==> src/rtl/hc161_ctrl_pkg.sv <==
// Shared types and defaults for the 74HC161 counter controller.
// Holds the controller state encoding and the default counter/tally widths.
package hc161_ctrl_pkg;

    localparam int unsigned DefaultWidth = 4;
    localparam int unsigned DefaultWrapW = 8;

    typedef enum logic [2:0] {
        StIdle,
        StLoad,
        StRun,
        StHold,
        StStep,
        StDone
    } state_e;

endpackage

==> src/rtl/hc161_wrap_cnt.sv <==
// Saturating period tally with synchronous clear.
// Stops at all-ones so a long free run never appears to restart from zero.
module hc161_wrap_cnt
    import hc161_ctrl_pkg::*;
#(
    parameter int unsigned Width = DefaultWrapW
) (
    input  logic             clk_i,
    input  logic             clr_i,
    input  logic             inc_i,
    output logic [Width-1:0] count_o
);

    logic [Width-1:0] count_d, count_q;

    always_comb begin
        count_d = count_q;
        if (inc_i && (count_q != {Width{1'b1}})) begin
            count_d = count_q + Width'(1);
        end
    end

    always_ff @(posedge clk_i) begin
        if (clr_i) begin
            count_q <= '0;
        end else begin
            count_q <= count_d;
        end
    end

    assign count_o = count_q;

endmodule

==> src/rtl/hc161_ctrl.sv <==
// Sequencer for an external 74HC161-style counter: load, run to a limit,
// reload or stop, with pause and single-step, and a tally of completed periods.
module hc161_ctrl
    import hc161_ctrl_pkg::*;
#(
    parameter int unsigned WIDTH  = DefaultWidth,
    parameter int unsigned WRAP_W = DefaultWrapW
) (
    input  logic              CLK,
    input  logic              CLR,
    input  logic              START,
    input  logic              STOP,
    input  logic              STEP,
    input  logic              ONESHOT,
    input  logic [WIDTH-1:0]  INIT,
    input  logic [WIDTH-1:0]  LIMIT,
    input  logic [WIDTH-1:0]  Q_IN,
    output logic              ENP,
    output logic              ENT,
    output logic              LD,
    output logic [WIDTH-1:0]  PRE,
    output logic              TC,
    output logic              BUSY,
    output logic [WRAP_W-1:0] WRAPS
);

    state_e           state_d, state_q;
    logic [WIDTH-1:0] init_d, init_q;
    logic [WIDTH-1:0] limit_d, limit_q;
    logic             at_limit;
    state_e           resume_st;

    assign at_limit  = (Q_IN == limit_q);
    // A step cycle behaves like run but always falls back to hold.
    assign resume_st = (state_q == StStep) ? StHold : StRun;

    always_comb begin
        state_d = state_q;
        init_d  = init_q;
        limit_d = limit_q;
        ENP     = 1'b0;
        ENT     = 1'b0;
        LD      = 1'b0;
        TC      = 1'b0;
        unique case (state_q)
            StIdle, StDone: begin
                if (START && !STOP) begin
                    init_d  = INIT;
                    limit_d = LIMIT;
                    state_d = StLoad;
                end
            end
            StLoad: begin
                LD      = 1'b1;
                state_d = STOP ? StHold : StRun;
            end
            StRun, StStep: begin
                if (STOP) begin
                    // Pause takes effect this cycle so the counter freezes in place.
                    ENT     = 1'b1;
                    state_d = StHold;
                end else if (at_limit) begin
                    TC = 1'b1;
                    if (ONESHOT) begin
                        state_d = StDone;
                    end else begin
                        LD      = 1'b1;
                        state_d = resume_st;
                    end
                end else begin
                    ENP     = 1'b1;
                    ENT     = 1'b1;
                    state_d = resume_st;
                end
            end
            StHold: begin
                ENT = 1'b1;
                if (!STOP) begin
                    if (START) begin
                        state_d = StRun;
                    end else if (STEP) begin
                        state_d = StStep;
                    end
                end
            end
            default: state_d = StIdle;
        endcase
    end

    always_ff @(posedge CLK) begin
        if (CLR) begin
            state_q <= StIdle;
            init_q  <= '0;
            limit_q <= '0;
        end else begin
            state_q <= state_d;
            init_q  <= init_d;
            limit_q <= limit_d;
        end
    end

    hc161_wrap_cnt #(
        .Width(WRAP_W)
    ) u_wrap_cnt (
        .clk_i  (CLK),
        .clr_i  (CLR),
        .inc_i  (TC),
        .count_o(WRAPS)
    );

    assign PRE  = init_q;
    assign BUSY = state_q inside {StLoad, StRun, StHold, StStep};

endmodule

==> config.mk <==
export PLATFORM = ihp-sg13g2
export DESIGN_NAME = hc161_ctrl
export DESIGN_NICKNAME = d
export VERILOG_FILES = /design/src/rtl/hc161_ctrl_pkg.sv /design/src/rtl/hc161_wrap_cnt.sv /design/src/rtl/hc161_ctrl.sv
export SDC_FILE = /design/constraint.sdc
export NUM_CORES = 1
export LEC_CHECK = 0
export ABC_AREA = 1
export BUFFER_PORTS_ARGS = -buffer_cell sg13g2_buf_2
export CAP_MARGIN = 20
export CORE_UTILIZATION = 54
export CTS_BUF_LIST = sg13g2_buf_2
export CTS_CLUSTER_DIAMETER = 200
export CTS_CLUSTER_SIZE = 7
export DETAILED_ROUTE_END_ITERATION = 8
export PLACE_DENSITY_LB_ADDON = 0.3
export SYNTH_ARGS = -nofsm -noshare
export SYNTH_HDL_FRONTEND = slang
export SYNTH_SLANG_ARGS = --single-unit
==> constraint.sdc <==
create_clock -name CLK -period 1.25 [get_ports CLK]
set_input_delay 0.0625 -clock CLK [delete_from_list [all_inputs] [get_ports CLK]]
set_output_delay 0.0625 -clock CLK [all_outputs]
set_load 0.05 [all_outputs]
## Word level (Yosys, flattened, before mapping)

Index checks and enable logic that the tools add are counted.

- Equality and inequality tests: 10
- $add $sub $neg: 1
- Muxes and demuxes: 22
- Reductions and logical operators: 9

Operators by type and width:

| kind | number |
|---|---|
| $mux W3 | 7 |
| $mux W1 | 12 |
| $pmux W3 S4 | 1 |
| $add A8 B1 Y8 const B | 1 |
| $ne A8 B8 Y1 const B | 1 |
| $eq A3 B2 Y1 const B | 2 |
| $eq A3 B3 Y1 const B | 2 |
| $eq A4 B4 Y1 | 1 |
| $ne A2 B2 Y1 const B | 2 |
| $pmux W1 S2 | 2 |
| $reduce_bool A4 Y1 | 1 |
| $reduce_or A2 Y1 | 2 |
| $eq A3 B1 Y1 const B | 1 |
| $logic_not A3 Y1 | 1 |
| $ne A3 B3 Y1 const B | 1 |
| $reduce_and A3 Y1 | 1 |
| $logic_and A1 B1 Y1 | 2 |
| $reduce_and A2 Y1 | 1 |
| $logic_not A1 Y1 | 1 |

- Bits of input ports: 18
- Word-level logic and storage cells: 46
- Register bits after elaboration: 19
- Output and inout bits: 17

## Longest topological paths before layout

Gate-level depths: netlist (run 1).

- Depth in word-level cells: 6
- Mapped depth: 11
- Depth with buffers taken out: 11

## Hierarchy

Synthesis (run 1) repeated with hierarchy kept, for this count alone.

- Cell total of the unflattened synthesis: 155
- Area total of the unflattened synthesis: 2088.4 um2

Modules (own cells, without submodules):

| module | seq. area each (um2) | cells each | area an instance (um2) | times used |
|---|---|---|---|---|
| hc161_ctrl | 538.9 | 101 | 1299.1 | 1 |
| hc161_wrap_cnt | 391.9 | 54 | 789.3 | 1 |

## Least setup slack after synthesis (run 1)

OpenSTA, ideal clock, no wires.

- Kind: register to register
- From: register u_wrap_cnt.count_q[2], in the netlist u_wrap_cnt.count_o[2]
- To: register u_wrap_cnt.count_q[0], in the netlist u_wrap_cnt.count_o[0]
- Arrival time: 1.021 ns
- Cell stages (with the launch flop): 7
- Required time: 1.126 ns
- Path buffers: 0
- Path slack: 0.105 ns
- Period minus slack after synthesis: 1.145 ns
- Path through: dfrbpq_1 inv_1 nor3_2 nand4_1 nand2_2 nand2_1 a21oi_1

- Longest elaborated chain between the ends: 2

Ends and longest elaborated chain:

| item | RTL line | text |
|---|---|---|
| start: declaration | hc161_wrap_cnt.sv:14 | `logic [Width-1:0] count_d, count_q;` |
| start signal: assignment | hc161_wrap_cnt.sv:27 | `count_q <= count_d;` |
| $ne A8 B8 Y1 | hc161_wrap_cnt.sv:18 | `if (inc_i && (count_q != {Width{1'b1}})) begin` |
| $logic_and A1 B1 Y1 | hc161_wrap_cnt.sv:18 |  |

No other way between the ends.
A chain may end at the register's enable or synchronous reset.

## Worst setup path after layout (run 1)

- From: register state_q[0]
- To: output ENT

- Longest elaborated chain between the ends: 3

Ends and longest elaborated chain:

| item | RTL line | text |
|---|---|---|
| start: declaration | hc161_ctrl.sv:27 | `state_e state_d, state_q;` |
| start signal: assignment | hc161_ctrl.sv:92 | `state_q <= StIdle;` |
| start signal: assignment | hc161_ctrl.sv:96 | `state_q <= state_d;` |
| $eq A3 B3 Y1 or $eq A3 B2 Y1 (tied branches) | hc161_ctrl.sv:45 | `unique case (state_q)` |
| $reduce_or A2 Y1 | hc161_ctrl.sv:45 |  |
| $pmux W1 S2 (*) | hc161_ctrl.sv:45 |  |
| end: declaration | hc161_ctrl.sv:19 | `output logic ENT,` |

Every way passes the cells marked *; elsewhere a longest branch is shown, timed or not.

==> metrics.txt, run 1 <==
# TYPE chip_impl_metric gauge
chip_impl_info{name="run_status",value="completed"} 1
chip_impl_metric{name="clk_transition_reported_paths",unit="ns"} 0.06
chip_impl_metric{name="synth.top_cell.area_share",unit=""} 0.448
chip_impl_metric{name="maxCapViolations",unit=""} 0
chip_impl_metric{name="routed_wire_length_per_instance",unit="um"} 17.5
chip_impl_metric{name="timing.setup.tns",unit="ns"} 0
chip_impl_metric{name="drtPass1Iterations",unit=""} 4
chip_impl_metric{name="grt-ovfl-total",unit=""} 0
chip_impl_metric{name="die-height",unit="um"} 97.1
chip_impl_metric{name="place_congestion",unit=""} 0.480
chip_impl_metric{name="finalWorstPathRequiredPeriod",unit="ns"} 1.16
chip_impl_metric{name="reg2reg_depth",unit=""} 8
chip_impl_metric{name="cp.required",unit="ns"} 1.19
chip_impl_info{name="synth_largest_area_cell",value="sg13g2_dfrbpq_1"} 1
chip_impl_metric{name="wl",unit="um"} 4010
chip_impl_metric{name="count_of_antenna_violating_nets_left_after_detailed_routing",unit=""} 0
chip_impl_metric{name="numClockSinks",unit=""} 19
chip_impl_metric{name="via_count",unit=""} 1172
chip_impl_metric{name="grtUsageTotal",unit=""} 0.0628
chip_impl_info{name="critical_path.reg2reg.endpoint",value="limit_q[3]"} 1
chip_impl_info{name="worst_r2r_startpoint",value="state_q[0]"} 1
chip_impl_metric{name="dr_wl_metal4",unit="um"} 98
chip_impl_info{name="critPathLaunchType",value="flip-flop"} 1
chip_impl_metric{name="syn2layout_area_growth",unit="%"} 30.5
chip_impl_metric{name="final_layout_size_suffix_gt1_frac",unit=""} 0.253
chip_impl_metric{name="n_diodes",unit=""} 0
chip_impl_metric{name="arrival",unit="ns"} 1.10
chip_impl_metric{name="setup.reg_to_reg.worst_slack",unit="ns"} 0.09
chip_impl_metric{name="starting_density_of_the_core",unit=""} 0.560
chip_impl_metric{name="cell_internal_pwr",unit="mW"} 1.33
chip_impl_metric{name="number_of_distinct_library_cells_after_synthesis",unit=""} 21
chip_impl_metric{name="remaining_drc_errors",unit=""} 0
chip_impl_info{name="rsz0062_at_grt",value="false"} 1
chip_impl_metric{name="hold_violation_total_from_the_final_report",unit=""} 0
chip_impl_metric{name="taps",unit=""} 0
chip_impl_metric{name="cts_made_buffers",unit=""} 5
chip_impl_metric{name="number_of_max_fanout_violations_in_the_final_report",unit=""} 0
chip_impl_info{name="synth.area.top_cells",value="sg13g2_dfrbpq_1, sg13g2_nand2_1, sg13g2_a21oi_1"} 1
chip_impl_info{name="timing.hold.worst.start",value="CLR"} 1
chip_impl_metric{name="i_o_pins",unit=""} 35
chip_impl_metric{name="synthesis.area",unit="um2"} 2080
chip_impl_metric{name="yosys_register_bits",unit=""} 19
chip_impl_metric{name="netSwitchingFraction",unit=""} 0.340
chip_impl_metric{name="grt_pass1_wl",unit="um"} 6490
chip_impl_metric{name="finalCritPeriodShare",unit=""} 0.929
chip_impl_metric{name="fp.coreArea",unit="um2"} 3720
chip_impl_metric{name="metal3_wirelength_from_detailed_routing",unit="um"} 1570
chip_impl_metric{name="cts.htree.levels",unit=""} 2
chip_impl_metric{name="final_design_area_no_fill",unit="um2"} 2710
chip_impl_metric{name="total_placed_instance_area",unit="um2"} 2530
chip_impl_metric{name="syn_inst",unit=""} 155
chip_impl_metric{name="finalCoreUtilization",unit=""} 0.730
chip_impl_metric{name="design.die.area",unit="um2"} 9420
chip_impl_info{name="netlist_top_cells_count",value="sg13g2_nand2_1, sg13g2_dfrbpq_1, sg13g2_inv_1"} 1
chip_impl_metric{name="synth-seq-area-share",unit=""} 0.448
chip_impl_metric{name="setup-violations-final",unit=""} 0
chip_impl_info{name="critPathKind",value="reg2out"} 1
chip_impl_metric{name="tightest_slew",unit="ns"} 0.215
chip_impl_metric{name="antenna_found_initial",unit=""} 0
chip_impl_metric{name="timing.hold.ws",unit="ns"} 0.0345
chip_impl_info{name="most_instantiated_library_cell_after_synthesis",value="sg13g2_nand2_1"} 1
chip_impl_metric{name="insertion_delay",unit="ns"} 0.19
chip_impl_info{name="tritoncts",value="built"} 1
chip_impl_metric{name="yosys_warnings",unit=""} 1
chip_impl_metric{name="maxSlewHeadroom",unit=""} 0.914
chip_impl_metric{name="comb_power_share",unit=""} 0.397
chip_impl_info{name="whs_endpoint",value="u_wrap_cnt.count_o[3]"} 1
chip_impl_metric{name="power.leakage",unit="nW"} 72.4
chip_impl_metric{name="power_density",unit="nW/um2"} 744
chip_impl_metric{name="final_net_count",unit=""} 248
chip_impl_metric{name="chipWidth",unit="um"} 97.1
chip_impl_metric{name="place_hpwl",unit="um"} 3130
chip_impl_metric{name="placement.io_buffers",unit=""} 34
chip_impl_metric{name="route.detailed.vias_per_inst",unit=""} 5.12
chip_impl_info{name="timing.critical_path.to_type",value="output pin"} 1
chip_impl_metric{name="power.share.sequential",unit=""} 0.499
chip_impl_metric{name="worst-path-max-fanout",unit=""} 3
chip_impl_metric{name="average_size_of_a_mapped_cell",unit="um2"} 13.4
chip_impl_metric{name="detail_route.iter0.violations",unit=""} 104
chip_impl_metric{name="skew",unit="ns"} 0.00881
chip_impl_metric{name="max_freq",unit="MHz"} 861
chip_impl_metric{name="pwr-share-clk",unit=""} 0.104
chip_impl_info{name="cell_at_the_root_of_the_clock_tree",value="sg13g2_buf_2"} 1
chip_impl_metric{name="switching_power",unit="mW"} 0.687
chip_impl_metric{name="max-vdd-ir-drop",unit="V"} 0.00414
chip_impl_metric{name="grt_start_max_net_pins",unit=""} 9
chip_impl_metric{name="rows",unit=""} 16
chip_impl_metric{name="maxSlewViolCount",unit=""} 0
chip_impl_metric{name="worst_hold_path.num_cells",unit=""} 2
chip_impl_info{name="dominantRegCellSynth",value="sg13g2_dfrbpq_1"} 1
chip_impl_metric{name="clockBufferDepth",unit=""} 2
chip_impl_info{name="min-delay-path-class",value="in2reg"} 1
chip_impl_metric{name="metal2Wirelength",unit="um"} 2350
chip_impl_metric{name="first_global_vias",unit=""} 1095
-- final cells by class --
cell class | instances | area (um2)
inverter | 21 | 120
clock buffer | 5 | 45.4
sequential | 19 | 936
tie | 19 | 138
timing repair buffer | 53 | 464
clock inverter | 1 | 5.44
fill | 202 | 1000
multi-input combinational | 111 | 1010
-- per-stage QoR --
| stage | setup slack, ns | power (mW) | cells |
|---|---|---|---|
| 3_3_place_gp | 0.144 | 1.69 | 209 |
| 5_1_grt | 0.00190 | 2.13 | 229 |
| 4_1_cts | 0.00685 | 1.96 | 224 |
| 3_5_place_dp | 0.134 | 1.71 | 209 |
| 6_report | 0.0891 | 2.02 | 229 |
| 2_1_floorplan | 0.105 | 1.53 | 173 |
-- state kept, by name (all words and copies together) (netlist names) --
signal              flops
PRE                     4
u_wrap_cnt.count_o      8
limit_q                 4
state_q                 3
-- power by group through the flow --
stage          combinational [mW]  sequential [mW]  clock, mW
2_1_floorplan               0.480             1.05          0
3_3_place_gp                0.680             1.01          0
3_5_place_dp                0.692             1.01          0
4_1_cts                     0.748             1.00      0.217
5_1_grt                     0.873             1.01      0.244
6_report                    0.802             1.01      0.209
-- timing repair --
item,4_1_cts,5_1_grt
setup buffers,9,6
hold buffers,0,0
pin swaps,3,4
setup endpoints to repair,1,9
endpoints found under the hold margin,0,0
gates resized for setup,3,7
-- cells in the final DEF (no fill, tap or decap), drive strengths merged --
cell type,count
nand3,6
nor3,6
nand2,33
a21oi,15
nand2b,4
and2,1
nor2,18
nand4,2
o21ai,14
buf,58
nor4,1
inv,22
tiehi,19
dfrbpq,19
xor2,2
xnor2,7
nor2b,2
-- worst max path at each step --
stage | slack, ns | depth (start not counted) | end | startpoint
floorplan | 0.11 | 6 | u_wrap_cnt.count_o[0] | u_wrap_cnt.count_o[2]
global placement | 0.14 | 6 | u_wrap_cnt.count_o[1] | state_q[2]
detailed placement | 0.13 | 7 | u_wrap_cnt.count_o[1] | state_q[2]
CTS | 0.007 | 6 | LD | state_q[2]
global route | 0.002 | 6 | LD | limit_q[3]
finish | 0.09 | 7 | ENT | state_q[0]
-- routing by layer --
| layer | vias up | global-route usage | share of wire |
|---|---|---|---|
| Metal5 | - | 0 | 0 |
| Metal3 | 25 | 0.0898 | 0.39 |
| Metal2 | 506 | 0.173 | 0.58 |
| Metal1 | 641 | - | - |
| Metal4 | 0 | 0 | 0.024 |
-- worst max-delay path, stage by stage (launching register included) --
cell	delay, ns
sg13g2_dfrbpq_2	0.21
sg13g2_o21ai_1	0.11
sg13g2_buf_2	0.11
sg13g2_nand2_2	0.07
sg13g2_buf_2	0.09
sg13g2_nand2b_1	0.10
sg13g2_o21ai_1	0.06
sg13g2_buf_4	0.15
-- logic make-up (layout without fill, tap and decap cells) --
family / count (synthesis) / count (layout) / share of synthesized area
DFF: 19 / 19 / 0.448
AOI/OAI and AO/OA: 29 / 29 / 0.127
buffers and inverters: 24 / 80 / 0.0707
other: 1 / 19 / 0.00349
and+or+nand+nor: 73 / 73 / 0.289
xor gates and xnor gates: 9 / 9 / 0.0628
(Power assumes the default switching activity.)
==> run 2, diff against run 1 <==
Settings changed: ABC_AREA 1 to 0, CORE_UTILIZATION 54 to 55, REMOVE_ABC_BUFFERS from default to 1.
==> run 2 against run 1 <==
Area after synthesis rose by 7.6%. Die area rose by 3.6%. Sequential cell count did not move. Sequential share of layout area fell by 0.72 points. Clock power barely moved. Critical path depth fell by 1. Sequential power barely moved. Critical endpoint is now ENP. Highest routed layer is now Metal5. Combinational power rose by 2%. Cell area rose by 1.9%. Wire length rose by 12%.
==> metrics.txt, run 2 <==
# TYPE chip_impl_metric gauge
chip_impl_info{name="run_status",value="completed"} 1
chip_impl_metric{name="route.detailed.vias_per_inst",unit=""} 5.74
chip_impl_metric{name="wl",unit="um"} 4490
chip_impl_info{name="whs_endpoint",value="limit_q[2]"} 1
chip_impl_metric{name="taps",unit=""} 0
chip_impl_info{name="most_instantiated_library_cell_after_synthesis",value="sg13g2_dfrbpq_1"} 1
chip_impl_metric{name="place_congestion",unit=""} 0.499
chip_impl_info{name="worst_r2r_startpoint",value="limit_q[3]"} 1
chip_impl_metric{name="grtUsageTotal",unit=""} 0.0680
chip_impl_metric{name="setup.reg_to_reg.worst_slack",unit="ns"} 0.12
chip_impl_metric{name="chipWidth",unit="um"} 98.8
chip_impl_info{name="netlist_top_cells_count",value="sg13g2_dfrbpq_1, sg13g2_a21oi_1, sg13g2_nand2_1, sg13g2_nand2b_1, sg13g2_nor2_1"} 1
chip_impl_metric{name="number_of_distinct_library_cells_after_synthesis",unit=""} 30
chip_impl_metric{name="fin_total_pwr",unit="mW"} 2.01
chip_impl_metric{name="drtPass1Iterations",unit=""} 4
chip_impl_metric{name="die-height",unit="um"} 98.8
chip_impl_metric{name="syn_inst",unit=""} 146
chip_impl_metric{name="fp.coreArea",unit="um2"} 3830
chip_impl_metric{name="final_net_count",unit=""} 233
chip_impl_metric{name="clk_transition_reported_paths",unit="ns"} 0.06
chip_impl_metric{name="max-vdd-ir-drop",unit="V"} 0.00766
chip_impl_info{name="timing.critical_path.to_type",value="output pin"} 1
chip_impl_metric{name="yosys_register_bits",unit=""} 19
chip_impl_metric{name="count_of_antenna_violating_nets_left_after_detailed_routing",unit=""} 0
chip_impl_info{name="rsz0062_at_grt",value="false"} 1
chip_impl_metric{name="routed_wire_length_per_instance",unit="um"} 21.0
chip_impl_metric{name="finalCritPeriodShare",unit=""} 0.927
chip_impl_metric{name="finalWorstPathRequiredPeriod",unit="ns"} 1.16
chip_impl_metric{name="numClockSinks",unit=""} 19
chip_impl_metric{name="timing.hold.ws",unit="ns"} 0.0402
chip_impl_metric{name="power_density",unit="nW/um2"} 728
chip_impl_metric{name="worst-path-max-fanout",unit=""} 7
chip_impl_metric{name="maxSlewViolCount",unit=""} 0
chip_impl_metric{name="worst_hold_path.num_cells",unit=""} 3
chip_impl_metric{name="cts.htree.levels",unit=""} 2
chip_impl_metric{name="average_size_of_a_mapped_cell",unit="um2"} 15.3
chip_impl_info{name="cell_at_the_root_of_the_clock_tree",value="sg13g2_buf_2"} 1
chip_impl_metric{name="grt_start_max_net_pins",unit=""} 9
chip_impl_info{name="tritoncts",value="built"} 1
chip_impl_metric{name="clockBufferDepth",unit=""} 2
chip_impl_info{name="mostFrequentLayoutCell",value="sg13g2_buf_2"} 1
chip_impl_info{name="dominantRegCellSynth",value="sg13g2_dfrbpq_1"} 1
chip_impl_metric{name="via_count",unit=""} 1229
chip_impl_metric{name="synthesis.area",unit="um2"} 2240
chip_impl_metric{name="cts_made_buffers",unit=""} 5
chip_impl_info{name="synth_largest_area_cell",value="sg13g2_dfrbpq_1"} 1
chip_impl_info{name="final_cell_mix",value="sg13g2_buf_2, sg13g2_tiehi, sg13g2_dfrbpq_1"} 1
chip_impl_metric{name="n_diodes",unit=""} 0
chip_impl_metric{name="yosys_warnings",unit=""} 1
chip_impl_metric{name="number_of_max_fanout_violations_in_the_final_report",unit=""} 0
chip_impl_info{name="critical_path.reg2reg.endpoint",value="u_wrap_cnt.count_o[2]"} 1
chip_impl_metric{name="starting_density_of_the_core",unit=""} 0.584
chip_impl_info{name="critPathKind",value="reg2out"} 1
chip_impl_metric{name="place_hpwl",unit="um"} 3590
chip_impl_metric{name="flip_flop_count_of_the_largest_register_all_copies_and_words_added",unit=""} 8
chip_impl_info{name="timing.hold.worst.start",value="LIMIT[2]"} 1
chip_impl_metric{name="reg2reg_depth",unit=""} 5
chip_impl_info{name="critPathLaunchType",value="flip-flop"} 1
chip_impl_metric{name="rows",unit=""} 16
chip_impl_metric{name="cp.required",unit="ns"} 1.19
chip_impl_info{name="min-delay-path-class",value="in2reg"} 1
chip_impl_metric{name="design.die.area",unit="um2"} 9760
chip_impl_metric{name="grt-ovfl-total",unit=""} 0
chip_impl_metric{name="tightest_slew",unit="ns"} 0.260
chip_impl_metric{name="timing.setup.tns",unit="ns"} 0
chip_impl_metric{name="grt_pass1_wl",unit="um"} 7210
chip_impl_metric{name="placement.io_buffers",unit=""} 34
chip_impl_metric{name="skew",unit="ns"} 0.00681
chip_impl_metric{name="detail_route.iter0.violations",unit=""} 42
chip_impl_metric{name="synth.top_cell.area_share",unit=""} 0.416
chip_impl_metric{name="setup-violations-final",unit=""} 0
chip_impl_metric{name="maxCapViolations",unit=""} 0
chip_impl_metric{name="max_freq",unit="MHz"} 863
chip_impl_metric{name="i_o_pins",unit=""} 35
chip_impl_metric{name="maxSlewHeadroom",unit=""} 0.896
chip_impl_metric{name="synth-seq-area-share",unit=""} 0.416
chip_impl_metric{name="power.leakage",unit="nW"} 80.1
chip_impl_metric{name="final_layout_size_suffix_gt1_frac",unit=""} 0.224
chip_impl_metric{name="first_global_vias",unit=""} 1224
chip_impl_info{name="synth.area.top_cells",value="sg13g2_dfrbpq_1, sg13g2_a21oi_1, sg13g2_nand2b_1"} 1
chip_impl_metric{name="remaining_drc_errors",unit=""} 0
chip_impl_metric{name="antenna_found_initial",unit=""} 0
chip_impl_metric{name="syn2layout_area_growth",unit="%"} 23.7
chip_impl_metric{name="insertion_delay",unit="ns"} 0.19
chip_impl_metric{name="hold_violation_total_from_the_final_report",unit=""} 0
chip_impl_metric{name="arrival",unit="ns"} 1.10
==> run 2: changes by cell type after synthesis, moves of 6 or more <==
cell,change
sg13g2_inv_1,-11
sg13g2_nand2b_1,+7
sg13g2_nand2_1,-18
sg13g2_nor2_1,-8
sg13g2_o21ai_1,-6
==> run 2: per-stage QoR <==
| step | instances | worst slack, ns | area, um2 | utilization |
|---|---|---|---|---|
| 3_3_place_gp | 202 | 0.160 | 2640 | 0.689 |
| 2_1_floorplan | 155 | 0.0811 | 2240 | - |
| 4_1_cts | 208 | 0.00896 | 2690 | 0.702 |
| 5_1_grt | 214 | 0.0139 | 2770 | 0.722 |
| 6_report | 214 | 0.0908 | 2770 | 0.722 |
| 3_5_place_dp | 202 | 0.102 | 2640 | 0.689 |
==> run 2: worst max-delay path by stage <==
stage	startpoint	to	slack (ns)	cells past startpoint
6_report	state_q[2]	ENP	0.09	6
5_1_grt	limit_q[3]	ENT	0.01	6
3_5_place_dp	limit_q[3]	u_wrap_cnt.count_o[2]	0.10	5
3_3_place_gp	limit_q[3]	u_wrap_cnt.count_o[2]	0.16	5
2_1_floorplan	u_wrap_cnt.count_o[6]	u_wrap_cnt.count_o[4]	0.08	4
4_1_cts	limit_q[3]	ENT	0.009	5
==> run 2: power by group <==
| part | internal (mW) | total, mW | switching (mW) |
|---|---|---|---|
| Combinational | 0.333 | 0.821 | 0.489 |
| Clock | 0.0819 | 0.208 | 0.126 |
| Sequential | 0.924 | 0.984 | 0.0596 |
| Total | 1.34 | 2.01 | 0.674 |
==> run 2: what timing repair did <==
item,CTS,global route
endpoints found under the setup margin,0,6
setup buffers,0,5
hold endpoints to repair,0,1
gates resized for setup,0,5
hold buffers,0,1
==> run 2: cell type report <==
| cell class | instances | area [um2] |
|---|---|---|
| multi-input combinational | 110 | 1130 |
| fill | 187 | 1070 |
| sequential | 19 | 934 |
| timing repair buffer | 53 | 475 |
| tie | 19 | 138 |
| clock buffer | 5 | 45.4 |
| inverter | 7 | 38.1 |
| clock inverter | 1 | 5.44 |
==> run 2: cells by family after synthesis <==
group                  Yosys count  synth area share
AO/OA/AOI/OAI                   30             0.139
XOR/XNOR                         7            0.0454
buffers and inverters           16            0.0754
flip-flops                      19             0.416
multiplexers                     4            0.0324
other                            1           0.00324
AND/OR/NAND/NOR                 69             0.289
==> run 2: worst max-delay path, cell delays in order, from the launching register on <==
cell	delay, ns
sg13g2_dfrbpq_2	0.23
sg13g2_xnor2_1	0.11
sg13g2_buf_4	0.10
sg13g2_nor2_1	0.09
sg13g2_buf_1	0.13
sg13g2_and2_1	0.10
sg13g2_buf_2	0.14
==> run 2: routing by layer <==
layer   global-route usage  vias up  routed length [um]
Metal2               0.183      550                2530
Metal5                   0        -                   4
Metal1                   -      640                   -
Metal4             0.00205        2                  95
Metal3              0.0982       37                1860
==> run 3, diff against run 2 <==
Settings changed: GPL_TIMING_DRIVEN from default to 0, MAX_ROUTING_LAYER from default to Metal4, SLEW_MARGIN from default to 30.
==> run 3 against run 2 <==
Global-route usage grew 3.0 points. Combinational power grew 10%. Critical path type unchanged. First-iteration DRC count grew to 4.6 times the previous value. Critical endpoint is now LD. Cell area grew 2.6%. Die area is the same. Largest cell class unchanged.
==> metrics.txt, run 3 (synthesized netlist as in run 2, its figures left out) <==
# TYPE chip_impl_metric gauge
chip_impl_metric{name="grt-ovfl-total",unit=""} 0
chip_impl_metric{name="finalCritPeriodShare",unit=""} 0.961
chip_impl_metric{name="rows",unit=""} 16
chip_impl_metric{name="place_hpwl",unit="um"} 3600
chip_impl_info{name="mostFrequentLayoutCell",value="sg13g2_buf_2"} 1
chip_impl_metric{name="remaining_drc_errors",unit=""} 0
chip_impl_info{name="critPathKind",value="reg2out"} 1
chip_impl_metric{name="comb_power_share",unit=""} 0.439
chip_impl_metric{name="max_freq",unit="MHz"} 833
chip_impl_metric{name="n_diodes",unit=""} 0
chip_impl_metric{name="pwr-share-clk",unit=""} 0.101
chip_impl_metric{name="via_count",unit=""} 1240
chip_impl_metric{name="clockBufferDepth",unit=""} 2
chip_impl_metric{name="grt_start_max_net_pins",unit=""} 9
chip_impl_metric{name="final_net_count",unit=""} 236
chip_impl_metric{name="power.leakage",unit="nW"} 76.9
chip_impl_metric{name="finalWorstPathRequiredPeriod",unit="ns"} 1.20
chip_impl_metric{name="antenna_found_initial",unit=""} 0
chip_impl_info{name="critical_path.reg2reg.endpoint",value="u_wrap_cnt.count_o[2]"} 1
chip_impl_metric{name="hold_violation_total_from_the_final_report",unit=""} 0
chip_impl_metric{name="cts.htree.levels",unit=""} 2
chip_impl_metric{name="maxSlewHeadroom",unit=""} 0.930
chip_impl_metric{name="switching_power",unit="mW"} 0.692
chip_impl_metric{name="i_o_pins",unit=""} 35
chip_impl_metric{name="maxSlewViolCount",unit=""} 0
chip_impl_metric{name="detail_route.iter0.violations",unit=""} 192
chip_impl_metric{name="insertion_delay",unit="ns"} 0.19
chip_impl_metric{name="worst_hold_path.num_cells",unit=""} 3
chip_impl_metric{name="flip_flop_count_of_the_largest_register_all_copies_and_words_added",unit=""} 8
chip_impl_info{name="critPathLaunchType",value="flip-flop"} 1
chip_impl_metric{name="count_of_antenna_violating_nets_left_after_detailed_routing",unit=""} 0
chip_impl_metric{name="maxCapViolations",unit=""} 0
chip_impl_metric{name="final.fill_count",unit=""} 176
chip_impl_metric{name="setup.reg_to_reg.worst_slack",unit="ns"} 0.08
chip_impl_metric{name="starting_density_of_the_core",unit=""} 0.584
chip_impl_metric{name="tightest_slew",unit="ns"} 0.176
chip_impl_info{name="cell_at_the_root_of_the_clock_tree",value="sg13g2_buf_2"} 1
chip_impl_metric{name="final_layout_size_suffix_gt1_frac",unit=""} 0.235
chip_impl_info{name="whs_endpoint",value="limit_q[3]"} 1
chip_impl_metric{name="chipWidth",unit="um"} 98.8
chip_impl_info{name="final_cell_mix",value="sg13g2_buf_2, sg13g2_dfrbpq_1, sg13g2_tiehi"} 1
chip_impl_metric{name="taps",unit=""} 0
chip_impl_metric{name="first_global_vias",unit=""} 1208
chip_impl_metric{name="die-height",unit="um"} 98.8
chip_impl_info{name="timing.critical_path.to_type",value="output pin"} 1
chip_impl_metric{name="netSwitchingFraction",unit=""} 0.335
chip_impl_metric{name="grtUsageTotal",unit=""} 0.0980
chip_impl_info{name="tritoncts",value="built"} 1
chip_impl_metric{name="worst-path-max-fanout",unit=""} 5
chip_impl_metric{name="drtPass1Iterations",unit=""} 4
chip_impl_metric{name="routed_wire_length_per_instance",unit="um"} 21.7
chip_impl_metric{name="route.detailed.vias_per_inst",unit=""} 5.71
chip_impl_metric{name="cp.required",unit="ns"} 1.19
chip_impl_metric{name="number_of_max_fanout_violations_in_the_final_report",unit=""} 0
chip_impl_metric{name="wl",unit="um"} 4700
chip_impl_metric{name="arrival",unit="ns"} 1.14
chip_impl_metric{name="skew",unit="ns"} 0.00853
chip_impl_metric{name="power.share.sequential",unit=""} 0.460
chip_impl_metric{name="fin_total_pwr",unit="mW"} 2.06
chip_impl_info{name="worst_r2r_startpoint",value="limit_q[3]"} 1
chip_impl_metric{name="fp.coreArea",unit="um2"} 3830
chip_impl_metric{name="design.die.area",unit="um2"} 9760
chip_impl_metric{name="place_congestion",unit=""} 0.631
chip_impl_metric{name="finalNonFillerCells",unit=""} 217
chip_impl_metric{name="grt_pass1_wl",unit="um"} 7440
chip_impl_metric{name="clk_transition_reported_paths",unit="ns"} 0.06
chip_impl_metric{name="cell_internal_pwr",unit="mW"} 1.37
chip_impl_metric{name="reg2reg_depth",unit=""} 5
chip_impl_metric{name="cts_made_buffers",unit=""} 5
chip_impl_metric{name="power_density",unit="nW/um2"} 727
chip_impl_metric{name="max-vdd-ir-drop",unit="V"} 0.00918
chip_impl_metric{name="syn2layout_area_growth",unit="%"} 26.8
chip_impl_metric{name="dp.cells",unit=""} 202
chip_impl_metric{name="numClockSinks",unit=""} 19
chip_impl_metric{name="setup-violations-final",unit=""} 0
chip_impl_info{name="timing.hold.worst.start",value="LIMIT[3]"} 1
chip_impl_info{name="min-delay-path-class",value="in2reg"} 1
chip_impl_info{name="run_status",value="completed"} 1
chip_impl_metric{name="placement.io_buffers",unit=""} 34
[run 3: area by class of cell]
type,instances,area [um2],share of cell area
Multi-Input combinational cell,110,1150,0.407
Sequential cell,19,931,0.328
Timing Repair Buffer,56,526,0.185
Tie cell,19,138,0.0486
Clock buffer,5,45.4,0.0160
Inverter,7,38.1,0.0134
Clock inverter,1,5.44,0.00192
[run 3: how the worst max path moves through the flow]
stage	startpoint	endpoint	slack [ns]	cells after the start
3_3_place_gp	state_q[2]	PRE[3]	-0.02	4
5_1_grt	state_q[1]	LD	-0.04	6
2_1_floorplan	u_wrap_cnt.count_o[6]	u_wrap_cnt.count_o[4]	0.08	4
4_1_cts	state_q[0]	TC	0.009	5
3_5_place_dp	state_q[2]	u_wrap_cnt.count_o[4]	-0.03	5
6_report	limit_q[3]	LD	0.05	5
[run 3: what timing repair did]
action | 4_1_cts | 5_1_grt
gates resized for setup | 4 | 9
setup buffers | 4 | 5
pin swaps | 2 | 5
hold buffers | 1 | 0
setup endpoints to repair | 9 | 18
endpoints found under the hold margin | 1 | 0
[run 3: critical path: stages (launching register included)]
cell	delay (ns)
sg13g2_dfrbpq_1	0.21
sg13g2_xnor2_1	0.12
sg13g2_and4_2	0.24
sg13g2_nand3_1	0.12
sg13g2_o21ai_1	0.09
sg13g2_buf_4	0.17
[run 3: routing by layer]
layer | global-route usage | wire length (um) | vias to the layer above
Metal2 | 0.187 | 2490 | 546
Metal1 | - | - | 645
Metal4 | 0.00821 | 349 | 0
Metal3 | 0.0986 | 1870 | 49
Metal5 | - | 0 | -
[run 3: power by group through the flow]
stage	clock [mW]	sequential, mW	combinational (mW)
after floorplan	0	1.03	0.482
after global placement	0	1.02	0.651
after detailed placement	0	0.962	0.769
after CTS	0.215	0.948	0.823
after global routing	0.238	0.956	0.982
final	0.208	0.950	0.906
[run 3: per-stage QoR]
stage / TNS (ns) / worst slack, ns / util / area [um2] / hold slack (ns)
global placement: -0.139 / -0.0203 / 0.664 / 2550 / 0.232
finish: 0 / 0.0491 / 0.741 / 2840 / 0.0408
CTS: 0 / 0.00858 / 0.717 / 2750 / 0.0321
global route: -0.0482 / -0.0450 / 0.741 / 2840 / 0.0224
floorplan: 0 / 0.0811 / - / 2240 / 0.115
detailed placement: -0.0566 / -0.0310 / 0.689 / 2640 / 0.203
